**config.mk**
```make
export PLATFORM = ihp-sg13g2
export DESIGN_NAME = trace_filter_cfg
export DESIGN_NICKNAME = d
export VERILOG_FILES = /design/src/rtl/trace_filter_cfg.sv
export SDC_FILE = /design/constraint.sdc
export NUM_CORES = 1
export LEC_CHECK = 0
export BUFFER_PORTS_ARGS = -buffer_cell sg13g2_buf_2
export CAP_MARGIN = 15
export CORE_MARGIN = 24
export CORE_UTILIZATION = 50
export DETAILED_ROUTE_END_ITERATION = 12
export GPL_TIMING_DRIVEN = 0
export HOLD_SLACK_MARGIN = 0.06
export PLACE_DENSITY = 0.83
export SETUP_SLACK_MARGIN = 0.4
export SLEW_MARGIN = 20
export SYNTH_ARGS = -nofsm -noshare
export SYNTH_HDL_FRONTEND = slang
export SYNTH_SLANG_ARGS = --single-unit
```
**constraint.sdc**
```tcl
create_clock -name clk -period 1.5 [get_ports clk]
set_input_delay 0.3 -clock clk [delete_from_list [all_inputs] [get_ports clk]]
set_output_delay 0.3 -clock clk [all_outputs]
set_load 0.005 [all_outputs]
```
**src/rtl/trace_filter_cfg.sv**
```systemverilog
// trace_filter_cfg: runtime-configurable retired-instruction trace filter.
// Classifies each retired instruction, keeps event instructions plus a
// trailing window after each event, and keeps saturating kept/dropped counts.
module trace_filter_cfg #(
  parameter int INSTR_WIDTH  = 32,
  parameter int MAX_TRAILING = 4,
  parameter int TRAIL_W      = $clog2(MAX_TRAILING + 1),
  parameter int CNT_WIDTH    = 32
) (
  input  logic                   clk,
  input  logic                   rst_n,
  input  logic                   pc_valid,
  input  logic [INSTR_WIDTH-1:0] next_instr,
  input  logic                   cfg_wr,
  input  logic [3:0]             cfg_class_en,
  input  logic [TRAIL_W-1:0]     cfg_trailing,
  input  logic [1:0]             cfg_mode,
  input  logic [INSTR_WIDTH-1:0] cfg_match_value,
  input  logic [INSTR_WIDTH-1:0] cfg_match_mask,
  input  logic                   cnt_clear,
  output logic                   drop_instr,
  output logic                   decision_valid,
  output logic [3:0]             event_class,
  output logic [CNT_WIDTH-1:0]   kept_count,
  output logic [CNT_WIDTH-1:0]   dropped_count
);

  localparam logic [6:0]  BRANCH_OPCODE         = 7'b1100011;
  localparam logic [6:0]  JAL_OPCODE            = 7'b1101111;
  localparam logic [6:0]  JALR_OPCODE           = 7'b1100111;
  localparam logic [1:0]  C_BRANCH_OPCODE       = 2'b01;
  localparam logic [1:0]  C_BRANCH_FUNCT3_2_MSB = 2'b11;
  localparam logic [1:0]  C_JAL_OPCODE          = 2'b01;
  localparam logic [2:0]  C_JAL_FUNCT3          = 3'b001;
  localparam logic [1:0]  C_JR_OPCODE           = 2'b10;
  localparam logic [2:0]  C_JR_FUNCT4_3_MSB     = 3'b100;
  localparam logic [31:0] WFI_INSTRUCTION       = 32'h1050_0073;

  localparam logic [1:0]  MODE_PASS = 2'b01;
  localparam logic [1:0]  MODE_DROP = 2'b10;

  localparam logic [TRAIL_W-1:0] TRAIL_MAX = TRAIL_W'(MAX_TRAILING);

  // Shadow configuration
  logic [3:0]             class_en_q;
  logic [TRAIL_W-1:0]     trailing_q;
  logic [1:0]             mode_q;
  logic [INSTR_WIDTH-1:0] match_value_q;
  logic [INSTR_WIDTH-1:0] match_mask_q;

  // Filter state
  logic [3:0]             event_q, event_d;
  logic [TRAIL_W-1:0]     trail_q, trail_d;
  logic                   dvalid_q;
  logic [CNT_WIDTH-1:0]   kept_q, dropped_q;

  logic [TRAIL_W-1:0]     trailing_clamped;
  logic                   is_c;
  logic                   hit_branch, hit_jump, hit_wfi, hit_custom;

  assign trailing_clamped = (cfg_trailing > TRAIL_MAX) ? TRAIL_MAX : cfg_trailing;

  // Class decode of the incoming instruction; compressed forms only when [1:0] != 11
  always_comb begin
    is_c       = (next_instr[1:0] != 2'b11);
    hit_branch = (next_instr[6:0] == BRANCH_OPCODE) ||
                 (is_c && next_instr[1:0] == C_BRANCH_OPCODE &&
                  next_instr[15:14] == C_BRANCH_FUNCT3_2_MSB);
    hit_jump   = (next_instr[6:0] == JAL_OPCODE) || (next_instr[6:0] == JALR_OPCODE) ||
                 (is_c && next_instr[1:0] == C_JAL_OPCODE &&
                  next_instr[15:13] == C_JAL_FUNCT3) ||
                 (is_c && next_instr[1:0] == C_JR_OPCODE &&
                  next_instr[15:13] == C_JR_FUNCT4_3_MSB &&
                  next_instr[6:2] == 5'd0 && next_instr[11:7] != 5'd0);
    hit_wfi    = (next_instr == INSTR_WIDTH'(WFI_INSTRUCTION));
    hit_custom = ((next_instr & match_mask_q) == (match_value_q & match_mask_q));
  end

  // Shadow config latch; custom class off at reset since a zero mask matches all
  always_ff @(posedge clk) begin
    if (!rst_n) begin
      class_en_q    <= 4'b0111;
      trailing_q    <= TRAIL_W'(1);
      mode_q        <= 2'b00;
      match_value_q <= '0;
      match_mask_q  <= '0;
    end else if (cfg_wr) begin
      class_en_q    <= cfg_class_en;
      trailing_q    <= trailing_clamped;
      mode_q        <= cfg_mode;
      match_value_q <= cfg_match_value;
      match_mask_q  <= cfg_match_mask;
    end
  end

  // Next event/trailing state: reload on the previous event, else count down; hold on stall
  always_comb begin
    event_d = event_q;
    trail_d = trail_q;
    if (pc_valid) begin
      event_d = {hit_custom, hit_wfi, hit_jump, hit_branch} & class_en_q;
      if (|event_q)           trail_d = trailing_q;
      else if (trail_q != '0) trail_d = trail_q - TRAIL_W'(1);
      else                    trail_d = '0;
    end
  end

  // Filter state registers
  always_ff @(posedge clk) begin
    if (!rst_n) begin
      event_q  <= '0;
      trail_q  <= '0;
      dvalid_q <= 1'b0;
    end else begin
      event_q  <= event_d;
      trail_q  <= trail_d;
      dvalid_q <= pc_valid;
    end
  end

  // Drop decision follows the current mode combinationally
  always_comb begin
    case (mode_q)
      MODE_PASS: drop_instr = 1'b0;
      MODE_DROP: drop_instr = 1'b1;
      default:   drop_instr = ~((|event_q) || (trail_q != '0));
    endcase
  end

  // Saturating statistics; clear wins over a same-cycle increment
  always_ff @(posedge clk) begin
    if (!rst_n || cnt_clear) begin
      kept_q    <= '0;
      dropped_q <= '0;
    end else if (dvalid_q) begin
      if (!drop_instr) begin
        if (kept_q != '1) kept_q <= kept_q + CNT_WIDTH'(1);
      end else begin
        if (dropped_q != '1) dropped_q <= dropped_q + CNT_WIDTH'(1);
      end
    end
  end

  assign decision_valid = dvalid_q;
  assign event_class    = event_q;
  assign kept_count     = kept_q;
  assign dropped_count  = dropped_q;

endmodule

```
# Yosys cells after proc, flatten, opt, wreduce, memory -nomap -nowiden
# Cells that the tools add are included.
classes:
  n_mux: 4
  reduce_logical: 20
  bitwise: 5
  order_cmp: 1
  div: 0
  n_shift: 0
  mul: 0
  eq_ne: 15
  addsub: 3
op_table:
  columns: ["cell", "count"]
  rows:
  - ["32-bit by 1-bit adder with 32-bit output (second input constant)", 2]
  - ["32-bit bitwise AND", 2]
  - ["32-bit != test (second input constant)", 2]
  - ["32-bit by 29-bit equality test with 1-bit output (second input constant)", 1]
  - ["32-bit equality test", 1]
  - ["7-bit equality test (second input constant)", 3]
  - ["3-bit two-way mux", 3]
  - ["1-bit logical AND", 7]
  - ["2-bit equality test (second input constant)", 3]
  - ["1-bit logical OR", 6]
  - ["3-bit AND reduction", 2]
  - ["5-bit zero test", 1]
  - ["5-bit nonzero test", 1]
  - ["4-bit bitwise AND", 1]
  - ["2-bit by 1-bit equality test with 1-bit output (second input constant)", 2]
  - ["4-bit OR reduction", 1]
  - ["3-bit by 1-bit equality test with 1-bit output (second input constant)", 1]
  - ["3-bit equality test (second input constant)", 1]
  - ["3-bit greater-than comparator (second input constant)", 1]
  - ["3-bit nonzero test", 1]
  - ["3-bit by 1-bit subtractor with 3-bit output (second input constant)", 1]
  - ["2-bit != test (second input constant)", 1]
  - ["1-bit inverter", 2]
  - ["1-bit one-hot mux with 2 select lines", 1]
  - ["1-bit zero test", 1]
word_totals:
  ramBits: 0
  rom_bits: 0
  out_inout_bits: 70
  ff_bits: 145
  memories: 0
  latchBits: 0
  input_bits: 110

# Longest topological paths before layout
# Gate-level depths: netlist (run 1).
logic_depth:
  word_depth: 7
  depth_mapped: 10
  mapped_depth_nobuf: 7

# Worst setup path before layout (run 1)
# OpenSTA, ideal clock, no wires.
synth_timing:
  path_type: "reg-to-reg"
  start: "register kept_q[18], in the netlist kept_count[18]"
  end: "register kept_q[4], in the netlist kept_count[4]"
  arrival_ns: 1.289
  t_required_ns: 1.378
  setup_time_ns: 0.122
  n_path_buf: 2
  setup_slack_ns: 0.090
  path_stages_with_launch: 9
  path_cell_list: "dfrbpq_1 -> and4_1 -> nand4_1 -> buf_1 -> nor4_2 -> a221oi_1 -> buf_4 -> nand2_1 -> mux2_1"
synth_via:
  elab_chain_cells: 2
synth_lines:
  columns: ["item", "line", "text"]
  rows:
  - ["start, declared", "55", "logic [CNT_WIDTH-1:0] kept_q, dropped_q;"]
  - ["start signal, assigned", "137", "if (kept_q != '1) kept_q <= kept_q + CNT_WIDTH'(1);"]
  - ["32-bit != test", "137", null]
  - ["3-bit AND reduction (no source line)", null, null]
# No other way between the ends.
# A chain may end at the register's enable or synchronous reset.

# Worst setup path in the final report (run 1)
layout_timing:
  start: "register event_q[2], in the netlist event_class[2]"
  end: "register kept_q[4], in the netlist kept_count[4]"
layout_via:
  elab_chain_cells: 6
layout_lines:
  columns: ["item", "line", "text"]
  rows:
  - ["start, declared", "52", "logic [3:0] event_q, event_d;"]
  - ["start signal, assigned", "115", "event_q <= event_d;"]
  - ["4-bit OR reduction", "126", "default: drop_instr = ~((|event_q) || (trail_q != '0));"]
  - ["1-bit logical OR", "126", null]
  - ["1-bit inverter", "126", null]
  - ["1-bit one-hot mux with 2 select lines", "123", "case (mode_q)"]
  - ["1-bit inverter (no source line)", null, null]
  - ["3-bit AND reduction (no source line)", null, null]
# No other way between the ends.

==> results.md, run 1 <==
| Stage | Metric | This run |
|---|---|---|
| global route | Vias in the first global route | 7,502 |
| route | DRC errors left | 0 |
| pwr | Max IR drop VDD | 12.4 mV |
| global route | Tot GR Track Use | 10.5% |
| layout | Commonest non-fill, non-tap cells in the layout | sg13g2_buf_2 (192), sg13g2_nand2_1 (165), sg13g2_tiehi (145) |
| layout | Area of the multi-input gates | 0.00625 sq mm |
| clock tree | Count of clock tree sinks | 145 |
| logic synthesis | Share of the yosys chip area belonging to registers | 52.1% |
| floorplanning | Starting utilization of the core area | 50.9% |
| timing | Number of slew-limit violations in the final report | 0 |
| min path | Hold crit path type | input pin to flip-flop |
| route | DR vias/cell | 5.90 |
| layout | Share of cells above drive strength 1 | 26.4% |
| clock tree | Clock latency on the worst-skew pair | 370 ps |
| timing | Pins over their fanout limit | 1 |
| clock tree | Max clock buf depth | 3 |
| global route | Sum of overflow across all layers after global routing | 0 |
| layout | Area occupied by registers | 0.00715 sq mm |
| route | Post-DR wirelength/cell | 29.2 um |
| layout | Nets | 1,447 |
| min path | Worst min-delay path startpoint | cfg_match_value[23] |
| floorplanning | Chip height | 213 um |
| timing | PnR worst setup slack | -491 ps |
| route | Drt first-iter violations | 640 |
| timing | Fmax | 502 MHz |
| job | Max capacitance violation total | 0 |
| pwr | Power spent charging and discharging nets | 0.00189 W |
| route | Remaining number of nets flagged by the antenna check after routing | 0 |
| floorplanning | Die Outline Area | 0.0454 sq mm |
| setup path | Category of the most critical setup path | flip-flop to flip-flop |
| timing | Post-route minimum period | 1990 ps |
| setup path | Critical path startpoint | event_class[2] |
| timing | WHS | 103 ps |
| setup path | Endpoint arrival time on the critical path | 2240 ps |
| route | Vias after detailed routing | 7,968 |
| logic synthesis | Yosys reg bits | 145 |
| setup path | Required time at the endpoint of the critical path | 1750 ps |
| placed design | GP Congestion | 0.581 |
| setup path | RR Startpoint | event_class[2] |
| run status | Result of the run | complete, but fails checks |
| layout | Most common cell after layout, fill and taps aside | sg13g2_buf_2 |
| pwr | Portion of total power attributed to the clock network | 42.1% |
| pwr | Total power per unit cell area | 547 mW/mm^2 |
| placed design | Half-perimeter wire length after placement | 26,500 um |
| timing | Total of endpoints with negative setup slack in the final report | 58 |
| placed design | Cell area reported after detailed placement | 0.0167 sq mm |
| timing | Number of failing hold endpoints at the final stage | 0 |
| layout | Filler cell count | 1,087 |
| floorplanning | Number of top-level design ports | 180 |
| timing | Setup tns final | -14,140 ps |
| floorplanning | Area inside the core boundary | 0.0268 sq mm |
| global route | Pin count of the biggest net entering global routing | 17 |
| floorplanning | Die extent in x | 213 um |
| pwr | Fraction of power consumed by sequential logic | 49.4% |
| placed design | # port buffers | 176 |
| logic synthesis | Synthesized instance count | 842 |
| floorplanning | Row cnt | 43 |
| logic synthesis | Area of the mapped netlist | 0.0136 sq mm |
| clock tree | Clock root buffer | sg13g2_buf_8 |
| route | Pre-Repair DR Iteration Count | 4 |
| clock tree | Clock tree from TritonCTS | built |
| setup path | CP Max Fanout | 8 |
| pwr | Internal power component | 0.00906 W |
| global route | Wire length of the first global-routing pass | 53,900 um |
| timing | Slew at the pin closest to its max-slew limit | 424 ps |
| logic synthesis | Synthesis warning total | 1 |
| layout | Area growth, synth to finish | 46.8% |
| layout | Final non-filler cell area | 0.0200 sq mm |
| setup path | Setup crit end kind | flip-flop |
| timing | Clock Skews | 9.89 ps |
| pwr | Power consumption | 0.0109 W |
| logic synthesis | Per-instance average area after synthesis | 16.2 sq um |
| floorplanning | Well Taps | 0 |
| clock tree | Htree depth | 5 |
| pwr | Switching part of the total power | 17.2% |
| layout | Number of antenna repair diodes | 0 |
| clock tree | CTS clock-pin slew for the worst setup and hold paths | 30 ps |
| global route | Number of antenna violations at the first check in global routing | 0 |
| timing | Crit share post-route | 133% |
| run status | Violations in the final reports | fanout limit, setup timing |
| pwr | Logic gate share of total power | 8.5% |
| logic synthesis | Unique cell type count in the Yosys netlist | 35 |
| pwr | Static Leakage | 592 nW |
| timing | Worst slew margin | 83.1% |
| timing | Unrepaired setup endpoints after global routing | true |
| setup path | Type of origin of the critical path | flip-flop |
| route | Total length of routed wires | 39,500 um |
| clock tree | CTS Buf Count | 49 |
## per-stage QoR
stage / setup WS, ps / util (%) / cells
CTS: -280 / 72.3 / 1312
floorplan: 153 / - / 986
global placement: -91.9 / 61.2 / 1162
finish: -491 / 74.7 / 1350
detailed placement: -474 / 62.3 / 1201
global route: -627 / 74.7 / 1350
## cells in the mapped netlist
| cell type | instances | area, sq um |
|---|---|---|
| sg13g2_buf_1 | 39 | 283 |
| sg13g2_nor3_2 | 2 | 32.7 |
| sg13g2_xnor2_1 | 32 | 464 |
| sg13g2_and2_1 | 13 | 118 |
| sg13g2_nor4_1 | 19 | 207 |
| sg13g2_buf_2 | 6 | 54.4 |
| sg13g2_a22oi_1 | 18 | 195 |
| sg13g2_nor4_2 | 4 | 87.1 |
| sg13g2_and3_1 | 1 | 12.7 |
| sg13g2_nand2_2 | 1 | 10.9 |
| sg13g2_nand4_1 | 30 | 327 |
| sg13g2_and4_1 | 6 | 87.1 |
| sg13g2_inv_4 | 1 | 10.9 |
| sg13g2_inv_1 | 28 | 152 |
| sg13g2_nor2b_1 | 6 | 54.4 |
| sg13g2_buf_8 | 2 | 47.2 |
| sg13g2_or4_1 | 4 | 58.1 |
| sg13g2_or2_1 | 3 | 27.2 |
| sg13g2_buf_4 | 1 | 14.5 |
| sg13g2_or2_2 | 1 | 10.9 |
| sg13g2_nand2_1 | 167 | 1210 |
| sg13g2_xor2_1 | 37 | 537 |
| sg13g2_mux2_1 | 6 | 109 |
| sg13g2_dfrbpq_1 | 145 | 7100 |
| sg13g2_a21o_1 | 5 | 63.5 |
| sg13g2_a21oi_1 | 94 | 853 |
| sg13g2_nor2_1 | 70 | 508 |
| sg13g2_nor3_1 | 28 | 254 |
| sg13g2_o21ai_1 | 17 | 154 |
| sg13g2_nand3_1 | 30 | 272 |
| sg13g2_a221oi_1 | 3 | 43.5 |
| sg13g2_nand2b_1 | 8 | 72.6 |
| sg13g2_or3_1 | 13 | 165 |
| sg13g2_a21oi_2 | 1 | 14.5 |
| sg13g2_tiehi | 1 | 7.26 |
## cells by family after synthesis
logic type             count (synthesis)  share of synthesized area (%)
AO/OA/AOI/OAI                        138                           9.72
multiplexers                           6                          0.799
other                                  1                         0.0533
buffers and inverters                 77                           4.13
AND/OR/NAND/NOR                      406                           25.8
XOR/XNOR                              69                           7.35
flip-flops                           145                           52.1
## area by class of cell
class,instances,share of cell area [%]
Sequential cell,145,35.7
Clock buffer,49,7.52
Clock inverter,15,0.408
Tie cell,145,5.26
Inverter,29,0.817
Multi-Input combinational cell,619,31.2
Buffer,48,2.98
Timing Repair Buffer,300,16.0
## registers in the layout, indices dropped and copies added, names as in the netlist
signal and count:
class_en_q 4, decision_valid 1, dropped_count 32, event_class 4
kept_count 32, match_mask_q 32, match_value_q 32, mode_q 2
trail_q 3, trailing_q 3
## power groups by stage
stage | registers, W | logic [W] | clock network (W)
floorplan | 0.00543 | 0.000295 | 0
global placement | 0.00545 | 0.000491 | 0
detailed placement | 0.00545 | 0.000533 | 0
CTS | 0.00541 | 0.000755 | 0.00459
global route | 0.00542 | 0.000990 | 0.00481
finish | 0.00541 | 0.000926 | 0.00461
## critical path: stages, from the launching register on
cell	delay, ps
sg13g2_dfrbpq_2	180
sg13g2_or4_1	230
sg13g2_buf_8	90
sg13g2_o21ai_1	110
sg13g2_buf_1	100
sg13g2_buf_1	80
sg13g2_buf_1	70
sg13g2_buf_1	70
sg13g2_buf_1	70
sg13g2_buf_1	60
sg13g2_buf_1	70
sg13g2_buf_1	70
sg13g2_buf_1	70
sg13g2_buf_1	70
sg13g2_buf_1	70
sg13g2_buf_1	60
sg13g2_a221oi_1	90
sg13g2_buf_4	140
sg13g2_nand2_2	40
sg13g2_mux2_1	150
## metal layers
layer   wire, um  vias to the layer above  GRT usage (%)
Metal5       102                        -              0
Metal2     20700                     3665           27.5
Metal3     15900                      431           15.4
Metal1         -                     3864              -
Metal4      2700                        8          0.437
## worst paths after layout
kind	end	slack, ps	depth (start not counted)
min reg2reg	match_mask_q[6]	310	2
max	kept_count[4]	-490	19
max reg2reg	kept_count[4]	-490	19
min	match_value_q[23]	100	3
## what timing repair did
| item | in CTS | in global routing |
|---|---|---|
| setup buffers | 47 | 36 |
| hold endpoints to repair | 0 | 0 |
| resized for setup | 88 | 43 |
| pin swaps | 52 | 31 |
| endpoints found under the setup margin | 106 | 104 |
| hold buffers | 0 | 0 |
Note: power is estimated with default switching activity, not from simulation.
==> inputs of run 2 (changes only) <==
--- a/config.mk
+++ b/config.mk
@@ -12,9 +12,10 @@
 export DETAILED_ROUTE_END_ITERATION = 12
 export GPL_TIMING_DRIVEN = 0
 export HOLD_SLACK_MARGIN = 0.06
-export PLACE_DENSITY = 0.83
+export PLACE_DENSITY = 0.84
 export SETUP_SLACK_MARGIN = 0.4
 export SLEW_MARGIN = 20
 export SYNTH_ARGS = -nofsm -noshare
 export SYNTH_HDL_FRONTEND = slang
 export SYNTH_SLANG_ARGS = --single-unit
+export TNS_END_PERCENT = 10
==> results.md, run 2 (synthesized netlist as in run 1, its figures left out) <==
| Stage | Metric | This run | vs previous |
|---|---|---|---|
| run status | Result of the run | complete, but fails checks |  |
| run status | Violations in the final reports | fanout limit, setup timing |  |
| timing | Number of slew-limit violations in the final report | 0 | unchanged |
| floorplanning | Chip height | 213 um | unchanged |
| placed design | Setup slack at placement | -416 ps | +58.0 ps |
| setup path | Type of origin of the critical path | flip-flop |  |
| global route | Metal2 usage | 26.7% | -0.77 points |
| setup path | CP Max Fanout | 6 | -2 |
| layout | Post-route non-filler standard cell count | 1,313 | -2.7% |
| clock tree | Post-CTS Hold Buffers | 0 | unchanged |
| route | Total length of routed wires | 37,300 um | -5.4% |
| layout | Area of the multi-input gates | 0.00620 sq mm | -0.76% |
| pwr | Portion of total power attributed to the clock network | 42.9% | +0.8 points |
| timing | PnR worst setup slack | -290 ps | +201 ps |
| layout | Share of cells above drive strength 1 | 25.6% | -0.78 points |
| pwr | Switching part of the total power | 17.2% | -0.026 points |
| global route | Pin count of the biggest net entering global routing | 17 | unchanged |
| global route | GRT Metal4 Usage | 0.914% | +0.48 points |
| route | Post-DR wirelength/cell | 28.4 um | -2.8% |
| setup path | Slowest stage cell on the critical path | sg13g2_or4_1 |  |
| layout | Nets | 1,410 | -2.6% |
| pwr | Total power per unit cell area | 556 mW/mm^2 | +1.7% |
| layout | Filler cell count | 1,109 | +2.0% |
| timing | Fmax | 559 MHz | +11% |
| floorplanning | Starting utilization of the core area | 50.9% | unchanged |
| layout | Area occupied by registers | 0.00714 sq mm | -0.13% |
| timing | Unrepaired setup endpoints after global routing | true |  |
| layout | Core occupancy in the finished layout | 72.2% | -2.5 points |
| pwr | Fraction of power consumed by sequential logic | 50.3% | +0.9 points |
| clock tree | CTS Buf Count | 49 | unchanged |
| setup path | Setup crit end kind | primary output |  |
| setup path | Required time at the endpoint of the critical path | 1200 ps | -550 ps |
| timing | Worst slew margin | 87.1% | +4.0 points |
| placed design | Half-perimeter wire length after placement | 26,600 um | +0.36% |
| timing | Post-route minimum period | 1790 ps | -201 ps |
| layout | Most common cell after layout, fill and taps aside | sg13g2_buf_2 |  |
| timing | Setup tns final | -3930 ps | +10,210 ps |
| timing | Pins over their fanout limit | 1 | unchanged |
| timing | Number of failing hold endpoints at the final stage | 0 | unchanged |
| route | Total length of routed Metal4 wires | 3180 um | +18% |
| route | Drt first-iter violations | 540 | -16% |
| clock tree | Max clock buf depth | 3 | unchanged |
| pwr | Logic gate share of total power | 6.8% | -1.7 points |
| floorplanning | Area inside the core boundary | 0.0268 sq mm | unchanged |
| pwr | Internal power component | 0.00890 W | -1.7% |
| clock tree | Clock tree from TritonCTS | built |  |
| pwr | Static Leakage | 622 nW | +5.1% |
| route | Pre-Repair DR Iteration Count | 4 | unchanged |
| layout | Commonest non-fill, non-tap cells in the layout | sg13g2_buf_2 (193), sg13g2_nand2_1 (165), sg13g2_tiehi (145) |  |
| placed design | Placed Cells incl. Taps | 1,203 | +0.17% |
| setup path | Endpoint arrival time on the critical path | 1490 ps | -750 ps |
| timing | Total of endpoints with negative setup slack in the final report | 47 | -19% |
| pwr | Max IR drop VDD | 16.7 mV | +34% |
| pwr | Power consumption | 0.0107 W | -1.8% |
| global route | Tot GR Track Use | 10.3% | -0.14 points |
| clock tree | Clock latency on the worst-skew pair | 370 ps | about the same |
| global route | Number of antenna violations at the first check in global routing | 0 | unchanged |
| clock tree | CTS clock-pin slew for the worst setup and hold paths | 30 ps | about the same |
| min path | Worst min-delay path startpoint | cfg_mode[1] |  |
| layout | Area growth, synth to finish | 41.8% |  |
| global route | Wire length of the first global-routing pass | 52,700 um | -2.1% |
| global route | Vias in the first global route | 7,425 | -1.0% |
| route | DRC errors left | 0 | unchanged |
| timing | Crit share post-route | 119% | -13 points |
| floorplanning | Row cnt | 43 | unchanged |
| floorplanning | Well Taps | 0 | unchanged |
| job | Max capacitance violation total | 0 | unchanged |
| global route | Sum of overflow across all layers after global routing | 0 | unchanged |
| setup path | Category of the most critical setup path | flip-flop to primary output |  |
| floorplanning | Number of top-level design ports | 180 | unchanged |
| global route | Global routing Metal3 resource utilization | 15.1% | -0.28 points |
| pwr | Power spent charging and discharging nets | 0.00185 W | -1.9% |
| setup path | RR Startpoint | event_class[2] |  |
| route | Metal2 Wirelength | 19,000 um | -8.4% |
| clock tree | Count of clock tree sinks | 145 | unchanged |
| layout | Number of antenna repair diodes | 0 | unchanged |
| setup path | Maximum single-stage delay on the critical path | 220 ps | about the same |
| floorplanning | Die extent in x | 213 um | unchanged |
| clock tree | Clock root buffer | sg13g2_buf_8 |  |
| route | Remaining number of nets flagged by the antenna check after routing | 0 | unchanged |
| placed design | GP Congestion | 0.587 | +0.98% |
| clock tree | Htree depth | 5 | unchanged |
| min path | Hold crit path type | input pin to flip-flop |  |
| setup path | Crit path cell chain | or4_1 -> buf_8 -> buf_2 -> buf_8 -> nor3_2 -> a21oi_2 -> inv_4 -> buf_16 -> buf_16 -> buf_16 -> buf_8 |  |
| placed design | # port buffers | 176 | unchanged |
| timing | Slew at the pin closest to its max-slew limit | 324 ps | -99.5 ps |
| route | Routed length on Metal3 | 15,100 um | -5.0% |
| route | Vias after detailed routing | 7,721 | -3.1% |
| timing | Clock Skews | 5.93 ps | -3.95 ps |
| floorplanning | Die Outline Area | 0.0454 sq mm | unchanged |
| route | DR vias/cell | 5.88 | -0.37% |
| global route | Layer with the highest usage after global routing | Metal2 |  |
| setup path | Critical path startpoint | event_class[2] |  |
==> run 2: cell type report <==
type	count	share of cell area (%)
Sequential cell	145	36.9
Multi-Input combinational cell	619	32.1
Timing Repair Buffer	263	13.6
Clock buffer	49	7.78
Tie cell	145	5.45
Buffer	48	2.86
Inverter	29	0.845
Clock inverter	15	0.423
==> run 2: final timing paths <==
| path | depth (start not counted) | end | slack [ps] |
|---|---|---|---|
| setup / recovery | 11 | drop_instr | -290 |
| hold / removal | 3 | mode_q[1] | 100 |
| setup reg to reg | 17 | kept_count[4] | -280 |
| hold reg to reg | 2 | match_mask_q[16] | 310 |
==> run 2: worst max-delay path, delay by kind of cell (launching register included) <==
family	cells	cell delay (ps)
compound gates	1	70
buf+inv	8	550
flops	1	180
simple gates	2	330
==> run 2: power groups by stage <==
stage / combinational, W / clock (W) / sequential (W)
after floorplan: 0.000287 / 0 / 0.00543
after global placement: 0.000481 / 0 / 0.00544
after detailed placement: 0.000522 / 0 / 0.00545
after CTS: 0.000625 / 0.00462 / 0.00541
after global routing: 0.000787 / 0.00484 / 0.00541
final: 0.000727 / 0.00461 / 0.00541
==> run 2: routing by layer <==
| layer | vias to the layer above | part of all wire (%) |
|---|---|---|
| Metal1 | 3784 | - |
| Metal2 | 3512 | 51 |
| Metal3 | 417 | 41 |
| Metal4 | 8 | 8.5 |
| Metal5 | - | 0.035 |
==> run 2: what timing repair did <==
action / CTS / global route
pin swaps: 45 / 49
gates resized for setup: 54 / 62
setup buffers: 27 / 19
endpoints found under the setup margin: 107 / 94
==> run 2: per-stage QoR <==
stage	hold slack, ps	instance area [sq um]
after floorplan	279	14700
after global placement	293	16300
after detailed placement	295	16600
after CTS	77.6	18800
after global routing	68.0	19300
final	100	19300
==> inputs of run 3 (changes only) <==
--- a/config.mk
+++ b/config.mk
@@ -5,14 +5,14 @@
 export SDC_FILE = /design/constraint.sdc
 export NUM_CORES = 1
 export LEC_CHECK = 0
-export BUFFER_PORTS_ARGS = -buffer_cell sg13g2_buf_2
 export CAP_MARGIN = 15
-export CORE_MARGIN = 24
-export CORE_UTILIZATION = 50
+export CORE_MARGIN = 25
+export CORE_UTILIZATION = 25
 export DETAILED_ROUTE_END_ITERATION = 12
+export DONT_BUFFER_PORTS = 1
 export GPL_TIMING_DRIVEN = 0
 export HOLD_SLACK_MARGIN = 0.06
-export PLACE_DENSITY = 0.84
+export PLACE_DENSITY = 0.46
 export SETUP_SLACK_MARGIN = 0.4
 export SLEW_MARGIN = 20
 export SYNTH_ARGS = -nofsm -noshare
==> results.md, run 3 (synthesized netlist as in run 1, its figures left out) <==
| Stage | Metric | This run | vs previous |
|---|---|---|---|
| run status | Result of the run | complete, but fails checks |  |
| run status | Violations in the final reports | fanout limit, setup timing |  |
| clock tree | CTS Buf Count | 49 | unchanged |
| timing | Clock Skews | 7.08 ps | +1.14 ps |
| layout | Area of the multi-input gates | 0.00618 sq mm | -0.32% |
| layout | Area growth, synth to finish | 37.0% |  |
| setup path | Worst-case register-to-register setup slack | -190 ps | +90 ps |
| global route | Pin count of the biggest net entering global routing | 17 | unchanged |
| clock tree | Count of clock tree sinks | 145 | unchanged |
| min path | Hold worst-path end | match_value_q[25] |  |
| clock tree | Htree depth | 5 | unchanged |
| setup path | Setup crit end kind | flip-flop |  |
| global route | Tot GR Track Use | 6.18% | -4.2 points |
| timing | Worst slew margin | 85.9% | -1.2 points |
| setup path | Maximum single-stage delay on the critical path | 230 ps | about the same |
| setup path | Category of the most critical setup path | flip-flop to flip-flop |  |
| route | Vias after detailed routing | 6,657 | -14% |
| placed design | Half-perimeter wire length after placement | 29,900 um | +12% |
| route | Total length of routed Metal4 wires | 761 um | -76% |
| setup path | RR Startpoint | event_class[0] |  |
| setup path | Required time at the endpoint of the critical path | 1740 ps | +540 ps |
| layout | Most common cell after layout, fill and taps aside | sg13g2_nand2_1 |  |
| setup path | Slowest stage cell on the critical path | sg13g2_or4_1 |  |
| timing | Unrepaired setup endpoints after global routing | true |  |
| clock tree | Clock tree from TritonCTS | built |  |
| placed design | GP Congestion | 0.542 | -7.6% |
| min path | Worst min-delay path startpoint | cfg_match_value[25] |  |
| floorplanning | Starting utilization of the core area | 25.4% | -26 points |
| timing | Total of endpoints with negative setup slack in the final report | 31 | -34% |
| floorplanning | Die extent in x | 283 um | +33% |
| setup path | Crit path cell chain | or4_1 -> buf_8 -> o21ai_1 -> buf_1 -> buf_1 -> buf_1 -> buf_1 -> buf_1 -> buf_1 -> buf_1 -> a221oi_1 -> buf_4 -> a21o_1 -> a21oi_2 |  |
| job | Max capacitance violation total | 0 | unchanged |
| global route | Sum of overflow across all layers after global routing | 0 | unchanged |
| timing | Crit share post-route | 112% | -7.0 points |
| global route | Wire length of the first global-routing pass | 54,800 um | +3.8% |
| pwr | Max IR drop VDD | 11.2 mV | -33% |
| setup path | Depth of the worst register-to-register path | 14 | -3 |
| clock tree | Clock latency on the worst-skew pair | 370 ps | about the same |
| pwr | Static Leakage | 2290 nW | +270% |
| route | DR vias/cell | 5.58 | -5.0% |
| clock tree | Clock root buffer | sg13g2_buf_8 |  |
| setup path | Number of buffer and inverter instances along the worst setup path | 9 | +1 |
| timing | Post-route minimum period | 1690 ps | -105 ps |
| setup path | Endpoint arrival time on the critical path | 1920 ps | +430 ps |
| layout | Share of cells above drive strength 1 | 14.3% | -11 points |
| global route | Number of antenna violations at the first check in global routing | 0 | unchanged |
| layout | Area occupied by registers | 0.00716 sq mm | +0.23% |
| timing | Slew at the pin closest to its max-slew limit | 354 ps | +30.1 ps |
| route | Drt first-iter violations | 327 | -39% |
| floorplanning | Area inside the core boundary | 0.0537 sq mm | +100% |
| clock tree | CTS clock-pin slew for the worst setup and hold paths | 30 ps | about the same |
| route | Remaining number of nets flagged by the antenna check after routing | 0 | unchanged |
| route | Pre-Repair DR Iteration Count | 4 | unchanged |
| route | Post-DR wirelength/cell | 32.1 um | +13% |
| route | Metal2 Wirelength | 19,700 um | +3.8% |
| layout | Filler cell count | 3,493 | +210% |
| min path | Hold crit path type | input pin to flip-flop |  |
| timing | Number of failing hold endpoints at the final stage | 0 | unchanged |
| placed design | Setup slack at placement | -632 ps | -216 ps |
| floorplanning | Well Taps | 0 | unchanged |
| timing | WHS | 78.7 ps | -21.3 ps |
| layout | Commonest non-fill, non-tap cells in the layout | sg13g2_nand2_1 (163), sg13g2_tiehi (145), sg13g2_dfrbpq_1 (116) |  |
| layout | Nets | 1,289 | -8.6% |
| placed design | # port buffers | 0 | -100% |
| global route | Vias in the first global route | 6,904 | -7.0% |
| route | DRC errors left | 0 | unchanged |
| layout | Post-route non-filler standard cell count | 1,192 | -9.2% |
| floorplanning | Row cnt | 61 | +42% |
| setup path | Type of origin of the critical path | flip-flop |  |
| min path | Number of cells on the worst hold path | 2 | -1 |
| timing | Number of slew-limit violations in the final report | 0 | unchanged |
| timing | Pins over their fanout limit | 1 | unchanged |
| setup path | CP delay by family, top | buffers and inverters |  |
| floorplanning | Die Outline Area | 0.0803 sq mm | +77% |
| setup path | R2r endpoint | kept_count[2] |  |
| layout | Number of antenna repair diodes | 0 | unchanged |
| route | Routed length on Metal3 | 17,700 um | +17% |
| floorplanning | Number of top-level design ports | 180 | unchanged |
| timing | Fmax | 593 MHz | +6.2% |
| placed design | Placed Cells incl. Taps | 1,025 | -15% |
| route | Total length of routed wires | 38,200 um | +2.5% |
| timing | PnR worst setup slack | -186 ps | +105 ps |
| clock tree | Max clock buf depth | 3 | unchanged |
| pwr | Total power per unit cell area | 579 mW/mm^2 | +4.1% |
| floorplanning | Chip height | 283 um | +33% |
| setup path | Most common cell on crit path | sg13g2_buf_1 |  |
| setup path | CP Max Fanout | 8 | +2 |
==> run 3: changes by cell type in the layout (fill, tap and decap cells not counted), moves of 2 or more <==
cell                  delta
sg13g2_a21oi_1           +2
sg13g2_a21oi_2           -2
sg13g2_buf_1            -14
sg13g2_buf_2           -168
sg13g2_buf_8             -3
sg13g2_dfrbpq_1          -9
sg13g2_dfrbpq_2          +9
sg13g2_dlygate4sd3_1    +65
sg13g2_nand2_1           -2
sg13g2_nand2_2           +2
sg13g2_nor2_1            +3
sg13g2_nor2_2            -3
==> run 3: report_power, final <==
part | internal, W | switching, W
sequential | 0.00536 | 0.0000523
clock | 0.00319 | 0.00150
combinational | 0.000361 | 0.000351
total | 0.00891 | 0.00190
==> run 3: area by class of cell <==
| cell class | instances | share of cell area (%) |
|---|---|---|
| repair buffers | 142 | 10.5 |
| inverters | 29 | 0.884 |
| clock inverters | 15 | 0.437 |
| multi-input cells | 619 | 33.1 |
| clock buffers | 49 | 8.06 |
| flip-flops and latches | 145 | 38.3 |
| tie cells | 145 | 5.64 |
| plain buffers | 48 | 3.04 |
==> run 3: stage by stage <==
step	cell area, sq um	power [W]	util [%]	setup TNS (ps)
finish	18700	0.0108	34.8	-2160
global route	18700	0.0112	34.8	-8020
detailed placement	15000	0.00589	28.0	-27430
global placement	14700	0.00585	27.4	-8070
CTS	18100	0.0108	33.8	-5170
floorplan	14700	0.00572	-	0
==> run 3: what timing repair did <==
item / 4_1_cts / 5_1_grt
gates cloned: 0 / 0
resized for setup: 61 / 59
hold buffers: 65 / 0
setup buffers: 26 / 10
endpoints found under the hold margin: 65 / 0
endpoints found under the setup margin: 122 / 111
pin swaps: 20 / 33
==> run 3: worst max-delay path by stage <==
stage | startpoint | endpoint | slack, ps | cells past startpoint
final | event_class[0] | kept_count[2] | -190 | 14
after detailed placement | event_class[3] | dropped_count[22] | -630 | 12
after global routing | event_class[0] | kept_count[0] | -320 | 14
after floorplan | kept_count[19] | kept_count[4] | 150 | 8
after global placement | dropped_count[0] | dropped_count[10] | -260 | 8
after CTS | event_class[3] | drop_instr | -220 | 7
==> run 3: routing by layer <==
layer / share of wire [%] / GRT usage, %
Metal2: 52 / 14.5
Metal4: 2.0 / 0.0955
Metal5: 0.018 / 0
Metal3: 46 / 10.5
